## src/rtl/cpu_pkg.sv

```systemverilog
// cpu_pkg: shared definitions for the 16-bit pipelined CPU.
//   PC_W          - program counter / address width
//   OPC_HLT       - opcode (instr[15:12]) of the halt instruction
//   NOP_INSTR     - encoding loaded into pipeline registers on a bubble
//   fetch_state_t - fetch-stage sequencing states
//   is_hlt()      - decodes a HLT from a raw instruction word
package cpu_pkg;

  localparam int unsigned PC_W = 16;

  localparam logic [3:0]  OPC_HLT   = 4'hF;
  localparam logic [15:0] NOP_INSTR = 16'h0000;

  typedef enum logic [1:0] {
    RUN    = 2'd0,
    DRAIN  = 2'd1,
    HALTED = 2'd2
  } fetch_state_t;

  function automatic logic is_hlt(input logic [15:0] instr);
    return instr[15:12] == OPC_HLT;
  endfunction

endpackage

```

## src/rtl/CLA_16bit.sv

```systemverilog
// CLA_16bit: 16-bit carry-lookahead adder built from four 4-bit groups.
// Bit carries inside a group are fully expanded; group carries come from a
// second-level lookahead over group generate/propagate terms.
//   A, B   - operands
//   C_in   - carry in
//   Sum    - A + B + C_in (mod 2^16)
//   C_out  - carry out of bit 15
module CLA_16bit (
  input  logic [15:0] A,
  input  logic [15:0] B,
  input  logic        C_in,
  output logic [15:0] Sum,
  output logic        C_out
);

  logic [15:0] g;
  logic [15:0] p;
  logic [15:0] c;      // carry into each bit
  logic [3:0]  gg;     // group generate
  logic [3:0]  gp;     // group propagate
  logic [4:0]  gc;     // carry into each group, gc[4] = carry out

  assign g = A & B;
  assign p = A ^ B;

  genvar gi;
  generate
    for (gi = 0; gi < 4; gi++) begin : g_grp
      localparam int b = gi * 4;
      assign c[b]     = gc[gi];
      assign c[b + 1] = g[b] | (p[b] & gc[gi]);
      assign c[b + 2] = g[b + 1] | (p[b + 1] & g[b]) | (p[b + 1] & p[b] & gc[gi]);
      assign c[b + 3] = g[b + 2] | (p[b + 2] & g[b + 1]) | (p[b + 2] & p[b + 1] & g[b])
                      | (p[b + 2] & p[b + 1] & p[b] & gc[gi]);
      assign gp[gi] = &p[b +: 4];
      assign gg[gi] = g[b + 3] | (p[b + 3] & g[b + 2]) | (p[b + 3] & p[b + 2] & g[b + 1])
                    | (p[b + 3] & p[b + 2] & p[b + 1] & g[b]);
    end
  endgenerate

  assign gc[0] = C_in;
  assign gc[1] = gg[0] | (gp[0] & gc[0]);
  assign gc[2] = gg[1] | (gp[1] & gg[0]) | (gp[1] & gp[0] & gc[0]);
  assign gc[3] = gg[2] | (gp[2] & gg[1]) | (gp[2] & gp[1] & gg[0])
               | (gp[2] & gp[1] & gp[0] & gc[0]);
  assign gc[4] = gg[3] | (gp[3] & gg[2]) | (gp[3] & gp[2] & gg[1])
               | (gp[3] & gp[2] & gp[1] & gg[0]) | (gp[3] & gp[2] & gp[1] & gp[0] & gc[0]);

  assign Sum   = p ^ c;
  assign C_out = gc[4];

endmodule

```

## src/rtl/if_id_reg.sv

```systemverilog
// if_id_reg: IF/ID pipeline register with hold and bubble-load controls.
//   clk, rst_n   - clock, synchronous active-low reset (loads a bubble)
//   hold_i       - keep current contents
//   flush_i      - load a bubble (NOP_INSTR, pc_plus2 0, valid 0); beats hold_i
//   instr_i      - instruction to latch
//   pc_plus2_i   - PC+2 of that instruction
//   instr_o, pc_plus2_o, valid_o - registered contents
module if_id_reg
  import cpu_pkg::*;
(
  input  logic            clk,
  input  logic            rst_n,
  input  logic            hold_i,
  input  logic            flush_i,
  input  logic [15:0]     instr_i,
  input  logic [PC_W-1:0] pc_plus2_i,
  output logic [15:0]     instr_o,
  output logic [PC_W-1:0] pc_plus2_o,
  output logic            valid_o
);

  logic [15:0]     instr_q;
  logic [PC_W-1:0] pc_plus2_q;
  logic            valid_q;

  always_ff @(posedge clk) begin
    if (!rst_n || flush_i) begin
      instr_q    <= NOP_INSTR;
      pc_plus2_q <= '0;
      valid_q    <= 1'b0;
    end else if (!hold_i) begin
      instr_q    <= instr_i;
      pc_plus2_q <= pc_plus2_i;
      valid_q    <= 1'b1;
    end
  end

  assign instr_o    = instr_q;
  assign pc_plus2_o = pc_plus2_q;
  assign valid_o    = valid_q;

endmodule

```

## src/rtl/pc_fetch_stage.sv

```systemverilog
// pc_fetch_stage: instruction fetch for the 16-bit pipelined CPU.
// Owns the PC, loads IF/ID, applies ID-stage branch redirects and hazard
// stalls, and freezes fetch once a fetched HLT has drained down the pipe.
//   clk, rst_n      - clock, synchronous active-low reset
//   stall           - hold PC and IF/ID
//   redirect_valid  - taken branch in ID; flushes IF
//   redirect_pc     - branch target (bit 0 forced to 0)
//   imem_addr       - instruction-memory address (PC register)
//   imem_data       - instruction at imem_addr (same-cycle read)
//   if_id_instr, if_id_pc_plus2, if_id_valid - IF/ID contents
//   halted          - sticky until reset
module pc_fetch_stage
  import cpu_pkg::*;
#(
  parameter logic [15:0] RESET_PC     = 16'h0000,
  parameter int unsigned DRAIN_CYCLES = 4
) (
  input  logic            clk,
  input  logic            rst_n,
  input  logic            stall,
  input  logic            redirect_valid,
  input  logic [PC_W-1:0] redirect_pc,
  output logic [PC_W-1:0] imem_addr,
  input  logic [15:0]     imem_data,
  output logic [15:0]     if_id_instr,
  output logic [PC_W-1:0] if_id_pc_plus2,
  output logic            if_id_valid,
  output logic            halted
);

  localparam int unsigned CNT_W = (DRAIN_CYCLES < 1) ? 1 : $clog2(DRAIN_CYCLES + 1);

  fetch_state_t    state_q;
  logic [PC_W-1:0] pc_q, pc_d;
  logic [CNT_W-1:0] cnt_q;
  logic            halted_q;

  logic [PC_W-1:0] pc_plus2;
  logic            ifid_hold, ifid_flush;
  logic            fetch_hlt;
  logic            cla_cout_unused;
  logic            redirect_lsb_unused;

  assign redirect_lsb_unused = redirect_pc[0];

  CLA_16bit u_pc_add (
    .A     (pc_q),
    .B     (16'h0002),
    .C_in  (1'b0),
    .Sum   (pc_plus2),
    .C_out (cla_cout_unused)
  );

  // A HLT only takes effect when it is actually fetched: not under
  // stall and not when a redirect is squashing the IF slot.
  assign fetch_hlt = (state_q == RUN) && !redirect_valid && !stall && is_hlt(imem_data);

  always_comb begin
    pc_d       = pc_q;
    ifid_hold  = 1'b0;
    ifid_flush = 1'b0;
    unique case (state_q)
      RUN: begin
        if (redirect_valid) begin
          pc_d       = {redirect_pc[PC_W-1:1], 1'b0};
          ifid_flush = 1'b1;
        end else if (stall) begin
          ifid_hold = 1'b1;
        end else if (!is_hlt(imem_data)) begin
          pc_d = pc_plus2;
        end
      end
      DRAIN: begin
        ifid_hold  = stall;
        ifid_flush = !stall;
      end
      default: ifid_flush = 1'b1;
    endcase
  end

  always_ff @(posedge clk) begin
    if (!rst_n) begin
      state_q  <= RUN;
      pc_q     <= RESET_PC;
      cnt_q    <= '0;
      halted_q <= 1'b0;
    end else begin
      pc_q <= pc_d;
      unique case (state_q)
        RUN: begin
          if (fetch_hlt) begin
            state_q <= DRAIN;
            cnt_q   <= CNT_W'(DRAIN_CYCLES);
          end
        end
        DRAIN: begin
          if (!stall) begin
            // Last drain cycle: move straight to HALTED rather than
            // spending an extra edge at count zero.
            if (cnt_q <= CNT_W'(1)) begin
              state_q  <= HALTED;
              cnt_q    <= '0;
              halted_q <= 1'b1;
            end else begin
              cnt_q <= cnt_q - CNT_W'(1);
            end
          end
        end
        default: halted_q <= 1'b1;
      endcase
    end
  end

  if_id_reg u_if_id (
    .clk        (clk),
    .rst_n      (rst_n),
    .hold_i     (ifid_hold),
    .flush_i    (ifid_flush),
    .instr_i    (imem_data),
    .pc_plus2_i (pc_plus2),
    .instr_o    (if_id_instr),
    .pc_plus2_o (if_id_pc_plus2),
    .valid_o    (if_id_valid)
  );

  assign imem_addr = pc_q;
  assign halted    = halted_q;

endmodule

```

## config.mk

```make
export PLATFORM = asap7
export DESIGN_NAME = pc_fetch_stage
export DESIGN_NICKNAME = d
export VERILOG_FILES = /design/src/rtl/cpu_pkg.sv /design/src/rtl/CLA_16bit.sv /design/src/rtl/if_id_reg.sv /design/src/rtl/pc_fetch_stage.sv
export SDC_FILE = /design/constraint.sdc
export NUM_CORES = 1
export LEC_CHECK = 0
export ABC_AREA = 1
export BUFFER_PORTS_ARGS = -buffer_cell BUFx3_ASAP7_75t_R
export CAP_MARGIN = 25
export CELL_PAD_IN_SITES_DETAIL_PLACEMENT = 2
export CELL_PAD_IN_SITES_GLOBAL_PLACEMENT = 2
export CORE_ASPECT_RATIO = 2
export CORE_MARGIN = 1
export CORE_UTILIZATION = 33
export CORNER = BC
export CTS_CLUSTER_SIZE = 8
export DETAILED_ROUTE_END_ITERATION = 16
export PLACE_DENSITY = 0.85
export SYNTH_ARGS = -nofsm -noshare
export SYNTH_HDL_FRONTEND = slang
export SYNTH_SLANG_ARGS = --single-unit
```

## constraint.sdc

```tcl
# times in ps, capacitances in fF
create_clock -name clk -period 240 [get_ports clk]
set_input_delay 24 -clock clk [delete_from_list [all_inputs] [get_ports clk]]
set_output_delay 24 -clock clk [all_outputs]
set_load 2 [all_outputs]
```

==> results of run 1 <==
## power by group
group          switching, mW  internal (mW)
sequential            0.0194          0.358
clock                  0.114         0.0618
combinational         0.0978         0.0985
total                  0.232          0.518
## cell usage after synthesis, drive strengths merged, types with 2 or more instances
library cell / n
INV: 63
XNOR2: 3
OAI21: 10
BUF: 19
NAND3: 6
AND3: 2
OA211: 2
AO21: 27
NAND2: 25
XOR2: 5
AND2: 9
DFFHQN: 53
OR2: 2
NOR2: 22
OA21: 49
AOI21: 37
## state kept, by name (all words and copies together) (netlist names)
register	flops
u_if_id.instr_o	16
state_q	2
u_if_id.pc_plus2_o	15
halted	1
cnt_q	3
u_if_id.valid_o	1
imem_addr	15
## worst register-to-register path: stages, from the launching register on
cell      delay, ps
DFFHQNx1         51
INVx1            18
AND3x1           23
OA21x2           28
BUFx3            29
OA21x2           24
OA21x2           16
## per-stage QoR
stage / hold slack, ps / power [mW] / setup slack [ps] / instances / utilization
finish: 1.82 / 0.750 / 44.0 / 546 / 0.427
global route: 0.00826 / 0.775 / 37.8 / 546 / 0.427
CTS: 0.292 / 0.758 / 44.6 / 543 / 0.425
detailed placement: 36.7 / 0.583 / 42.7 / 523 / 0.412
global placement: 36.2 / 0.580 / 45.0 / 523 / 0.412
floorplan: 28.6 / 0.525 / 59.5 / 339 / -
## kinds of logic after synthesis
kind of cell,synth area share
compound gates,0.320
xor+xnor,0.0314
buf+inv,0.109
flops,0.374
other cells,0.00106
simple gates,0.165
## cell type report
type,count,share of cell area
clock buffers,6,0.0111
multi-input cells,202,0.405
well taps,116,0.0642
clock inverters,2,0.00332
repair buffers,102,0.166
inverters,63,0.0553
flip-flops and latches,53,0.293
tie cells,2,0.00166
## how the worst max path moves through the flow
stage	from	end	cells after the start
floorplan	imem_addr[4]$_SDFFE_PN0P_	u_if_id.pc_plus2_o[12]$_SDFFE_PP0N_	6
global placement	imem_addr[1]$_SDFFE_PN0P_	u_if_id.pc_plus2_o[12]$_SDFFE_PP0N_	6
detailed placement	imem_addr[1]$_SDFFE_PN0P_	imem_addr[12]$_SDFFE_PN0P_	7
CTS	imem_addr[1]$_SDFFE_PN0P_	imem_addr[12]$_SDFFE_PN0P_	7
global route	imem_addr[1]$_SDFFE_PN0P_	imem_addr[12]$_SDFFE_PN0P_	7
finish	state_q[0]$_SDFFE_PN0P_	u_if_id.pc_plus2_o[12]$_SDFFE_PP0N_	6
## layer usage
metal	up-vias	share of wire	wire [um]
M7	-	0	0
M6	0	0	0
M5	0	0.047	44
M4	46	0.051	48
M3	100	0.55	515
M2	1600	0.35	333
M1	1247	-	-
==> summary.md, run 1 <==
| Metric | Value |
|---|---|
| Status | `finished clean` |
| Synth Warn # | `1` |
| Ports | `86` |
| LEAKAGE | `31.7 nW` |
| Tmin final | `196 ps` |
| TritonRoute pass-1 iters | `3` |
| CTS buffer count | `5` |
| Filler cells | `around 810` |
| Slowest CP cell | `DFFHQNx1` |
| PwrDens | `approximately 14,000 nW/um^2` |
| Final Skew | `3.19 ps` |
| Synth top area share | `0.374` |
| R2R Setup Slk | `44 ps` |
| CTS max path bufs | `2` |
| RD Place Congestion | `0.516` |
| Min-Delay Startpoint | `imem_data[10]` |
| Nature of the critical path endpoint | `flip-flop` |
| Buffers & Inverters on Critical Path | `2` |
| Core Area | `between 100 and 150 sq um` |
| GRT busiest layer | `M3` |
| Min-Delay Path Depth | `3` |
| Area of the multi-input gates | `approximately 21 sq um` |
| Synth Flop Type | `DFFHQNx1` |
| Die Ht | `between 15 and 20 um` |
| Routed Antenna Nets | `0` |
| Cells after synthesis | `about 340` |
| Setup_tns | `0 ps` |
| DR vias/cell | `between 5 and 6` |
| Global-route wire length before repair | `roughly 1600 um` |
| Post-route cell area | `roughly 53 sq um` |
| Wire per inst | `roughly 1.7 um` |
| Cell family with most CP delay | `compound AO/OA/AOI/OAI gates` |
| Inserted Diodes | `0` |
| Die width | `around 9.9 um` |
| M4 Use GR | `0.0168` |
| CTS clk-pin slew, worst paths | `between 20 and 25 ps` |
| Starting DRT DRC Count | `22` |
| RSZ-0062 raised after global routing | `no` |
| Crit start category | `flip-flop` |
| Tcrit/Tclk final | `0.817` |
| Post-route DRC | `0` |
| Row cnt | `58` |
| Hold crit path type | `input port to flip-flop` |
| Post-DP Area | `~51 sq um` |
| Largest net degree at the start of global routing | `31` |
| Post-CTS Setup Bufs | `0` |
| Vias | `about 3,000` |
| Grt ovf | `0` |
| Worst flop-to-flop path endpoint | `u_if_id.pc_plus2_o[12]$_SDFFE_PP0N_` |
| Worst IR drop on VDD | `between 3000 and 4000 uV` |
| CP required | `~280 ps` |
| TritonCTS clock tree | `done` |
| Vias in the first global route | `roughly 3,300` |
| Commonest non-fill, non-tap cells in the layout | `BUFx3 (86), INVx1 (60), DFFHQNx1 (53)` |
| CTS Hold Bufs | `12` |
| Initial Util | `0.335` |
| Nets | `around 470` |
| Max Clk Rate | `between 5000 and 6000 MHz` |
| Slew margin rel. | `0.665` |
| Area Growth Syn to Fin | `27.5%` |
| Register area share after synthesis | `0.374` |
| Total Wirelength | `approximately 940 um` |
| Critical-path cell list | `INVx1 > AND3x1 > OA21x2 > BUFx3 > OA21x2 > OA21x2` |
| Share of cells above drive strength 1 | `0.437` |
| M3 usage | `0.158` |
| Root Driver | `BUFx4` |
| Maximum fanout along the worst path | `17` |
| Number of synthesized register bits | `53` |
| Slew Limit Fails | `0` |
| Synthesized cell area | `41.4 sq um` |
| Hpwl dp | `between 700 and 800 um` |
| Die Outline Area | `between 150 and 200 sq um` |
| Reg2reg start | `state_q[0]$_SDFFE_PN0P_` |
| Post-synth top area cell | `DFFHQNx1` |
| Worst Hold Endpoint | `u_if_id.instr_o[10]$_SDFFE_PP0N_` |
| Worst r2r path cells | `6` |
| Crit path top cell by count | `OA21x2` |
| Share of synthesized registers carrying an async set or reset | `0` |
| Buffers on Ports | `about 80` |
| M2 GRT Util | `0.126` |
| Clock Sinks | `53` |
| Slew @ Worst Pin | `~110 ps` |
| Crit path kind | `flip-flop to flip-flop` |
| Final setup violation count | `0` |
| Avg Synthesized Cell Area | `0.122 sq um` |
| Slowest stage delay, CP | `51 ps` |
| Seq. cell area | `between 15 and 20 sq um` |
| Total track usage | `0.0682` |
| Most common cell after layout, fill and taps aside | `BUFx3` |
| Post-CTS Resized | `0` |
| Max-Cap Viols | `0` |
| Synth area leaders | `DFFHQNx1 (37%), OA21x2 (12%), AOI21x1 (10%), INVx1 (6.3%), AO21x1 (5.7%)` |
| Crit path DAT | `between 200 and 250 ps` |
| Clock insertion delay at the later pin of the skew report | `45 ps` |
| H-tree level count | `2` |
| Synth unique cells | `28` |
| Final hold violation count | `0` |
(Power assumes the default switching activity.)
==> inputs of run 2 (changes only) <==
==> constraint.sdc (replaced) <==
# times in ps, capacitances in fF
create_clock -name clk -period 200 [get_ports clk]
set_input_delay 20 -clock clk [delete_from_list [all_inputs] [get_ports clk]]
set_output_delay 20 -clock clk [all_outputs]
set_load 2 [all_outputs]
==> summary.md, run 2 (synthesis gave the netlist of run 1 again) <==
| Metric | Value |
|---|---|
| Crit path DAT | `223 ps (was 234 ps)` |
| Final hold violation count | `0 (unchanged)` |
| Worst r2r path cells | `6 (unchanged)` |
| Slew @ Worst Pin | `108 ps (was 107 ps)` |
| Critical-path cell list | `NAND2x1 > AO21x1 > AO21x1 > BUFx6f > AO21x1 > AOI21x1 (was INVx1 > AND3x1 > OA21x2 > BUFx3 > OA21x2 > OA21x2)` |
| Clock insertion delay at the later pin of the skew report | `45 ps (about the same)` |
| Global-route wire length before repair | `1690 um (was 1550 um)` |
| Pwr Total | `0.923 mW (was 0.750 mW)` |
| Final setup violation count | `0 (unchanged)` |
| Final Skew | `3.25 ps (was 3.19 ps)` |
| Starting DRT DRC Count | `23 (was 22)` |
| R2R Setup Slk | `14 ps (was 44 ps)` |
| DR WL M4 | `57 um (was 48 um)` |
| Seq. cell area | `15.5 sq um (unchanged)` |
| Nature of the critical path endpoint | `flip-flop (unchanged)` |
| Largest net degree at the start of global routing | `31 (unchanged)` |
| Tcrit/Tclk final | `0.930 (was 0.817)` |
| Vias in the first global route | `3,452 (was 3,271)` |
| Worst IR drop on VDD | `5670 uV (was 3260 uV)` |
| Die width | `9.92 um (unchanged)` |
| Maximum fanout along the worst path | `30 (was 17)` |
| RD Place Congestion | `0.511 (was 0.516)` |
| Ports | `86 (unchanged)` |
| Slowest stage delay, CP | `52 ps (was 51 ps)` |
| CTS Hold Bufs | `40 (was 12)` |
| DR WL M3 | `596 um (was 515 um)` |
| Sequential power share | `0.487 (was 0.503)` |
| Most common cell after layout, fill and taps aside | `BUFx3 (unchanged)` |
| Slowest CP cell | `DFFHQNx1 (unchanged)` |
| Area of the multi-input gates | `21.4 sq um (unchanged)` |
| Status | `finished clean (unchanged)` |
| LEAKAGE | `33.4 nW (was 31.7 nW)` |
| Min-Delay Path Depth | `4 (was 3)` |
| Max Clk Rate | `5380 MHz (was 5100 MHz)` |
| Total Wirelength | `1050 um (was 941 um)` |
| Slew margin rel. | `0.662 (was 0.665)` |
| Root Driver | `BUFx4 (unchanged)` |
| Core Area | `123 sq um (unchanged)` |
| Post-route DRC | `0 (unchanged)` |
| Slew Limit Fails | `0 (unchanged)` |
| Nets | `496 (was 465)` |
| Crit path kind | `flip-flop to flip-flop (unchanged)` |
| Die Ht | `17.8 um (unchanged)` |
| Net Switching | `0.287 mW (was 0.232 mW)` |
| CTS clk-pin slew, worst paths | `23 ps (about the same)` |
| PwrDens | `16,700 nW/um^2 (was 14,200 nW/um^2)` |
| Reg2reg start | `state_q[0]$_SDFFE_PN0P_ (unchanged)` |
| Post-CTS Setup Bufs | `0 (unchanged)` |
| Die Outline Area | `177 sq um (unchanged)` |
| Post-CTS Resized | `0 (unchanged)` |
| Wire per inst | `1.81 um (was 1.72 um)` |
| Buffers on Ports | `82 (unchanged)` |
| Clock Sinks | `53 (unchanged)` |
| Switch share | `0.312 (was 0.309)` |
| TritonCTS clock tree | `done (unchanged)` |
| Share of cells above drive strength 1 | `0.475 (was 0.437)` |
| Clock share of power | `0.232 (was 0.235)` |
| Crit path top cell by count | `AO21x1 (was OA21x2)` |
| CP required | `237 ps (was 278 ps)` |
| Worst flop-to-flop path endpoint | `imem_addr[15]$_SDFFE_PN0P_ (was u_if_id.pc_plus2_o[12]$_SDFFE_PP0N_)` |
| Internal | `0.635 mW (was 0.518 mW)` |
| Area Growth Syn to Fin | `33.3% (was 27.5%)` |
| Commonest non-fill, non-tap cells in the layout | `BUFx3 (91), INVx1 (60), DFFHQNx1 (53) (was BUFx3 (86), INVx1 (60), DFFHQNx1 (53))` |
| Grt ovf | `0 (unchanged)` |
| CTS max path bufs | `2 (unchanged)` |
| DR vias/cell | `5.55 (was 5.48)` |
| Min-Delay Startpoint | `redirect_pc[6] (was imem_data[10])` |
| Crit start category | `flip-flop (unchanged)` |
| Total track usage | `0.0750 (was 0.0682)` |
| WL M2 | `353 um (was 333 um)` |
| Filler cells | `865 (was 812)` |
| CP Launch Point | `state_q[0]$_SDFFE_PN0P_ (unchanged)` |
| Routed Antenna Nets | `0 (unchanged)` |
| Logic pwr share | `0.281 (was 0.262)` |
| CTS buffer count | `5 (unchanged)` |
| Hold crit path type | `input port to flip-flop (unchanged)` |
| Inserted Diodes | `0 (unchanged)` |
| Row cnt | `58 (unchanged)` |
| RSZ-0062 raised after global routing | `no (unchanged)` |
| TritonRoute pass-1 iters | `2 (was 3)` |
| Post-DP Area | `51.5 sq um (was 50.9 sq um)` |
| Max-Cap Viols | `0 (unchanged)` |
| Setup_tns | `0 ps (unchanged)` |
| Hpwl dp | `772 um (was 743 um)` |
| Core Util, Final | `0.447 (was 0.427)` |
| Number of flip-flops under the largest register name | `16 (unchanged)` |
| Tmin final | `186 ps (was 196 ps)` |
| Initial Util | `0.335 (unchanged)` |
| Vias | `3,202 (was 2,993)` |
| Post-route cell area | `55.1 sq um (was 52.7 sq um)` |
| Critical Path Sink | `imem_addr[15]$_SDFFE_PN0P_ (was u_if_id.pc_plus2_o[12]$_SDFFE_PP0N_)` |
| H-tree level count | `2 (unchanged)` |
## run 2: changes by cell type in the layout (fill, tap and decap cells not counted), sizes merged
cell | previous run | this run
BUF | 108 | 139
## run 2: worst min-delay path by stage
stage | slack [ps] | to
floorplan | 25 | imem_addr[14]$_SDFFE_PN0P_
global placement | 36 | halted$_SDFFE_PN0P_
detailed placement | 37 | halted$_SDFFE_PN0P_
CTS | 0.08 | imem_addr[7]$_SDFFE_PN0P_
global route | 1 | imem_addr[1]$_SDFFE_PN0P_
finish | 2 | imem_addr[6]$_SDFFE_PN0P_
## run 2: layer usage
metal	global-route usage	part of all wire
M2	0.133	0.34
M3	0.182	0.57
M4	0.0200	0.054
M5	0.0244	0.036
M6	0	0
M7	0	0
## run 2: worst max-delay path: cells and delay by family (launching register included)
kind            cells  cell delay [ps]
buf+inv             1               19
simple gates        1               17
flops               1               52
compound gates      4               74
## run 2: layout make-up
class                      count  share of cell area
clock buffer                   6              0.0106
sequential                    53               0.280
clock inverter                 2             0.00317
tap                          116              0.0614
tie                            2             0.00159
inverter                      63              0.0529
timing repair buffer         133               0.203
multi-input combinational    202               0.387
## run 2: metrics by stage
stage	setup WS, ps	instances	hold WS (ps)
floorplan	19.5	339	24.6
global placement	18.5	529	36.3
detailed placement	15.7	529	36.9
CTS	16.9	577	0.0785
global route	9.52	577	1.39
finish	14.0	577	1.69
## run 2: power by group through the flow
stage	Sequential (mW)	Combinational, mW	Clock [mW]
after CTS	0.449	0.261	0.220
after detailed placement	0.465	0.242	0
after floorplan	0.464	0.166	0
after global placement	0.464	0.238	0
final	0.449	0.259	0.214
after global routing	0.451	0.272	0.229
==> inputs of run 3 (changes only) <==
--- a/config.mk
+++ b/config.mk
@@ -5,7 +5,7 @@
 export SDC_FILE = /design/constraint.sdc
 export NUM_CORES = 1
 export LEC_CHECK = 0
-export ABC_AREA = 1
+export ABC_AREA = 0
 export BUFFER_PORTS_ARGS = -buffer_cell BUFx3_ASAP7_75t_R
 export CAP_MARGIN = 25
 export CELL_PAD_IN_SITES_DETAIL_PLACEMENT = 2
@@ -16,7 +16,8 @@
 export CORNER = BC
 export CTS_CLUSTER_SIZE = 8
 export DETAILED_ROUTE_END_ITERATION = 16
-export PLACE_DENSITY = 0.85
+export HOLD_SLACK_MARGIN = 15.0
+export PLACE_DENSITY = 0.86
 export SYNTH_ARGS = -nofsm -noshare
 export SYNTH_HDL_FRONTEND = slang
 export SYNTH_SLANG_ARGS = --single-unit
==> summary.md, run 3 <==
| Metric | Value |
|---|---|
| Status | `finished clean (unchanged)` |
| Global-route wire length before repair | `1800 um (was 1690 um)` |
| Share of cells above drive strength 1 | `0.552 (was 0.475)` |
| Synth Warn # | `1 (unchanged)` |
| Cells after synthesis | `335 (was 338)` |
| Number of synthesized register bits | `53 (unchanged)` |
| Crit path kind | `flip-flop to flip-flop (unchanged)` |
| Clock Sinks | `53 (unchanged)` |
| Total Wirelength | `1150 um (was 1050 um)` |
| Crit path DAT | `234 ps (was 223 ps)` |
| Crit start category | `flip-flop (unchanged)` |
| WL M2 | `387 um (was 353 um)` |
| TritonCTS clock tree | `done (unchanged)` |
| Post-synth top area cell | `DFFHQNx1 (unchanged)` |
| Die Ht | `17.6 um (was 17.8 um)` |
| RSZ-0062 raised after global routing | `no (unchanged)` |
| Critical Path Sink | `imem_addr[9]$_SDFFE_PN0P_ (was imem_addr[15]$_SDFFE_PN0P_)` |
| TritonRoute pass-1 iters | `4 (was 2)` |
| Area Growth Syn to Fin | `38.4% (was 33.3%)` |
| Commonest non-fill, non-tap cells in the layout | `BUFx3 (103), INVx1 (55), DFFHQNx1 (52) (was BUFx3 (91), INVx1 (60), DFFHQNx1 (53))` |
| Register area share after synthesis | `0.387 (was 0.374)` |
| Nature of the critical path endpoint | `flip-flop (unchanged)` |
| XOR/XNOR Fraction of Synth Area | `0.0204 (was 0.0314)` |
| Die Outline Area | `172 sq um (was 177 sq um)` |
| Worst slack, placed | `6.38 ps (was 15.7 ps)` |
| Final hold violation count | `0 (unchanged)` |
| Setup_tns | `0 ps (unchanged)` |
| Share of synthesized registers carrying an async set or reset | `0 (unchanged)` |
| CTS buffer count | `5 (unchanged)` |
| R2R Setup Slk | `6 ps (was 14 ps)` |
| Vias | `3,395 (was 3,202)` |
| Tcrit/Tclk final | `0.970 (was 0.930)` |
| Critical-path cell list | `OR5x1 > BUFx6f > OR2x2 > OR3x1 > AOI21x1 > OA21x2 > BUFx2 (was NAND2x1 > AO21x1 > AO21x1 > BUFx6f > AO21x1 > AOI21x1)` |
| Max-Cap Viols | `0 (unchanged)` |
| Synth Flop Type | `DFFHQNx1 (unchanged)` |
| CP Launch Point | `imem_addr[4]$_SDFFE_PN0P_ (was state_q[0]$_SDFFE_PN0P_)` |
| Simple-Gate Fraction of Synth Area | `0.252 (was 0.165)` |
| Wire per inst | `1.97 um (was 1.81 um)` |
| Nets | `506 (was 496)` |
| Post-route DRC | `0 (unchanged)` |
| Number of flip-flops under the largest register name | `16 (unchanged)` |
| Final WS setup | `5.97 ps (was 14.0 ps)` |
| Hold Worst Slack | `17.6 ps (was 1.69 ps)` |
| LEAKAGE | `37.4 nW (was 33.4 nW)` |
| RD Place Congestion | `0.496 (was 0.511)` |
| Slew @ Worst Pin | `68.8 ps (was 108 ps)` |
| Hold crit path type | `input port to flip-flop (unchanged)` |
| Most frequent cell after synthesis | `INVx1 (unchanged)` |
| Slowest stage delay, CP | `45 ps (was 52 ps)` |
| Buffers on Ports | `82 (unchanged)` |
| Avg Synthesized Cell Area | `0.119 sq um (was 0.122 sq um)` |
| Synth top area share | `0.387 (was 0.374)` |
| Final Skew | `3.26 ps (was 3.25 ps)` |
| Root Driver | `BUFx4 (unchanged)` |
| Synth cell count leaders | `INVx1 (55), DFFHQNx1 (53), OA211x2 (26), OA21x2 (25), AND2x2 (23) (was INVx1 (60), DFFHQNx1 (53), OA21x2 (49), AOI21x1 (37), AO21x1 (27))` |
| Ports | `86 (unchanged)` |
| Core Util, Final | `0.465 (was 0.447)` |
| Worst flop-to-flop path endpoint | `imem_addr[9]$_SDFFE_PN0P_ (was imem_addr[15]$_SDFFE_PN0P_)` |
| Max Clk Rate | `5150 MHz (was 5380 MHz)` |
| Synthesized cell area | `40.0 sq um (was 41.4 sq um)` |
| Synth area leaders | `DFFHQNx1 (39%), OA211x2 (7.6%), OA21x2 (6.4%), INVx1 (6.0%), AND2x2 (5.0%) (was DFFHQNx1 (37%), OA21x2 (12%), AOI21x1 (10%), INVx1 (6.3%), AO21x1 (5.7%))` |
| CP required | `240 ps (was 237 ps)` |
| Dominant combinational cell family by area after synthesis | `simple AND/OR/NAND/NOR gates (was compound AO/OA/AOI/OAI gates)` |
| Clock insertion delay at the later pin of the skew report | `46 ps (was 45 ps)` |
| CTS max path bufs | `2 (unchanged)` |
| Synth unique cells | `29 (was 28)` |
| Maximum fanout along the worst path | `11 (was 30)` |
| Vias in the first global route | `3,631 (was 3,452)` |
| Reg2reg start | `imem_addr[4]$_SDFFE_PN0P_ (was state_q[0]$_SDFFE_PN0P_)` |
| Slew Limit Fails | `0 (unchanged)` |
| Routed Antenna Nets | `0 (unchanged)` |
| Final setup violation count | `0 (unchanged)` |
| Most common cell after layout, fill and taps aside | `BUFx3 (unchanged)` |
| Initial Util | `0.336 (was 0.335)` |
| Inserted Diodes | `0 (unchanged)` |
| CTS clk-pin slew, worst paths | `23 ps (about the same)` |
| DR WL M3 | `655 um (was 596 um)` |
| PwrDens | `17,200 nW/um^2 (was 16,700 nW/um^2)` |
| Area share of fa/ha/maj cells after synthesis | `0 (unchanged)` |
| DR vias/cell | `5.80 (was 5.55)` |
| Row cnt | `57 (was 58)` |
| Post-CTS Setup Bufs | `0 (unchanged)` |
| Total track usage | `0.0831 (was 0.0750)` |
| Max layer used | `M5 (unchanged)` |
| Hpwl dp | `843 um (was 772 um)` |
| Die width | `9.78 um (was 9.92 um)` |
| DR WL M4 | `63 um (was 57 um)` |
| Core Area | `119 sq um (was 123 sq um)` |
| H-tree level count | `2 (unchanged)` |
| Finished Layout Cells | `585 (was 577)` |
| Slew margin rel. | `0.785 (was 0.662)` |
| Tmin final | `194 ps (was 186 ps)` |
| Compound-Gate Fraction of Synth Area | `0.233 (was 0.320)` |
| Worst r2r path cells | `7 (was 6)` |
| Largest net degree at the start of global routing | `26 (was 31)` |
| Starting DRT DRC Count | `70 (was 23)` |
| Slowest CP cell | `DFFHQNx2 (was DFFHQNx1)` |
| Dpl cells | `533 (was 529)` |
| Grt ovf | `0 (unchanged)` |
| Worst IR drop on VDD | `5080 uV (was 5670 uV)` |
-- run 3: cell types whose count changed in the layout (fill, tap and decap cells not counted), moves of 8 or more --
cell	delta
AND2x2	+14
NOR2x1	-14
OA21x2	-24
OR3x1	+11
AO21x1	-8
AOI21x1	-32
OAI21x1	-8
AND3x1	+16
BUFx3	+12
OR2x2	+20
OA211x2	+24
-- run 3: kinds of logic after synthesis --
family,count (synthesis)
AND/OR/NAND/NOR,111
AO/OA/AOI/OAI,86
buffers and inverters,79
flip-flops,53
XOR/XNOR,5
other,1
-- run 3: how the worst min path moves through the flow --
stage / from / endpoint / slack (ps) / depth (start not counted)
final: stall / state_q[1]$_SDFFE_PN0P_ / 18 / 5
after global routing: stall / state_q[1]$_SDFFE_PN0P_ / 18 / 5
after CTS: stall / state_q[1]$_SDFFE_PN0P_ / 17 / 5
after detailed placement: halted$_SDFFE_PN0P_ / halted$_SDFFE_PN0P_ / 47 / 2
after global placement: u_if_id.valid_o$_SDFFE_PP0N_ / u_if_id.valid_o$_SDFFE_PP0N_ / 47 / 2
after floorplan: redirect_pc[10] / imem_addr[10]$_SDFFE_PN0P_ / 35 / 2
-- run 3: metal layers --
metal,track usage,up-vias
M1,-,1376
M2,0.145,1815
M3,0.205,154
M4,0.0189,50
M5,0.0286,0
M6,0,0
M7,0,-
-- run 3: final cells by class --
type / count / area [sq um]
multi-input combinational: 202 / 20.2
clock inverter: 2 / 0.175
fill: 857 / 63.5
timing repair buffer: 150 / 12.7
sequential: 53 / 15.5
tap: 114 / 3.32
inverter: 56 / 2.46
tie: 2 / 0.0875
clock buffer: 6 / 0.948
-- run 3: per-stage QoR --
step | total power, mW | cell area [sq um]
final | 0.952 | 55.3
after global routing | 0.975 | 55.3
after CTS | 0.958 | 55.3
after detailed placement | 0.669 | 51.0
after global placement | 0.665 | 51.0
after floorplan | 0.593 | 40.0
-- run 3: critical path: cells and delay by family, from the launching register on --
kind | cells | cell delay (ps)
flops | 1 | 45
compound gates | 2 | 26
simple gates | 3 | 85
buf+inv | 2 | 32
-- run 3: repair_timing --
action | 4_1_cts | 5_1_grt
hold buffers | 44 | 0
endpoints found under the hold margin | 35 | 0
gates resized for setup | 0 | 0
-- run 3: report_power, final --
part / switching [mW] / internal (mW) / total (mW)
sequential: 0.0102 / 0.424 / 0.434
clock: 0.145 / 0.134 / 0.279
combinational: 0.107 / 0.131 / 0.239
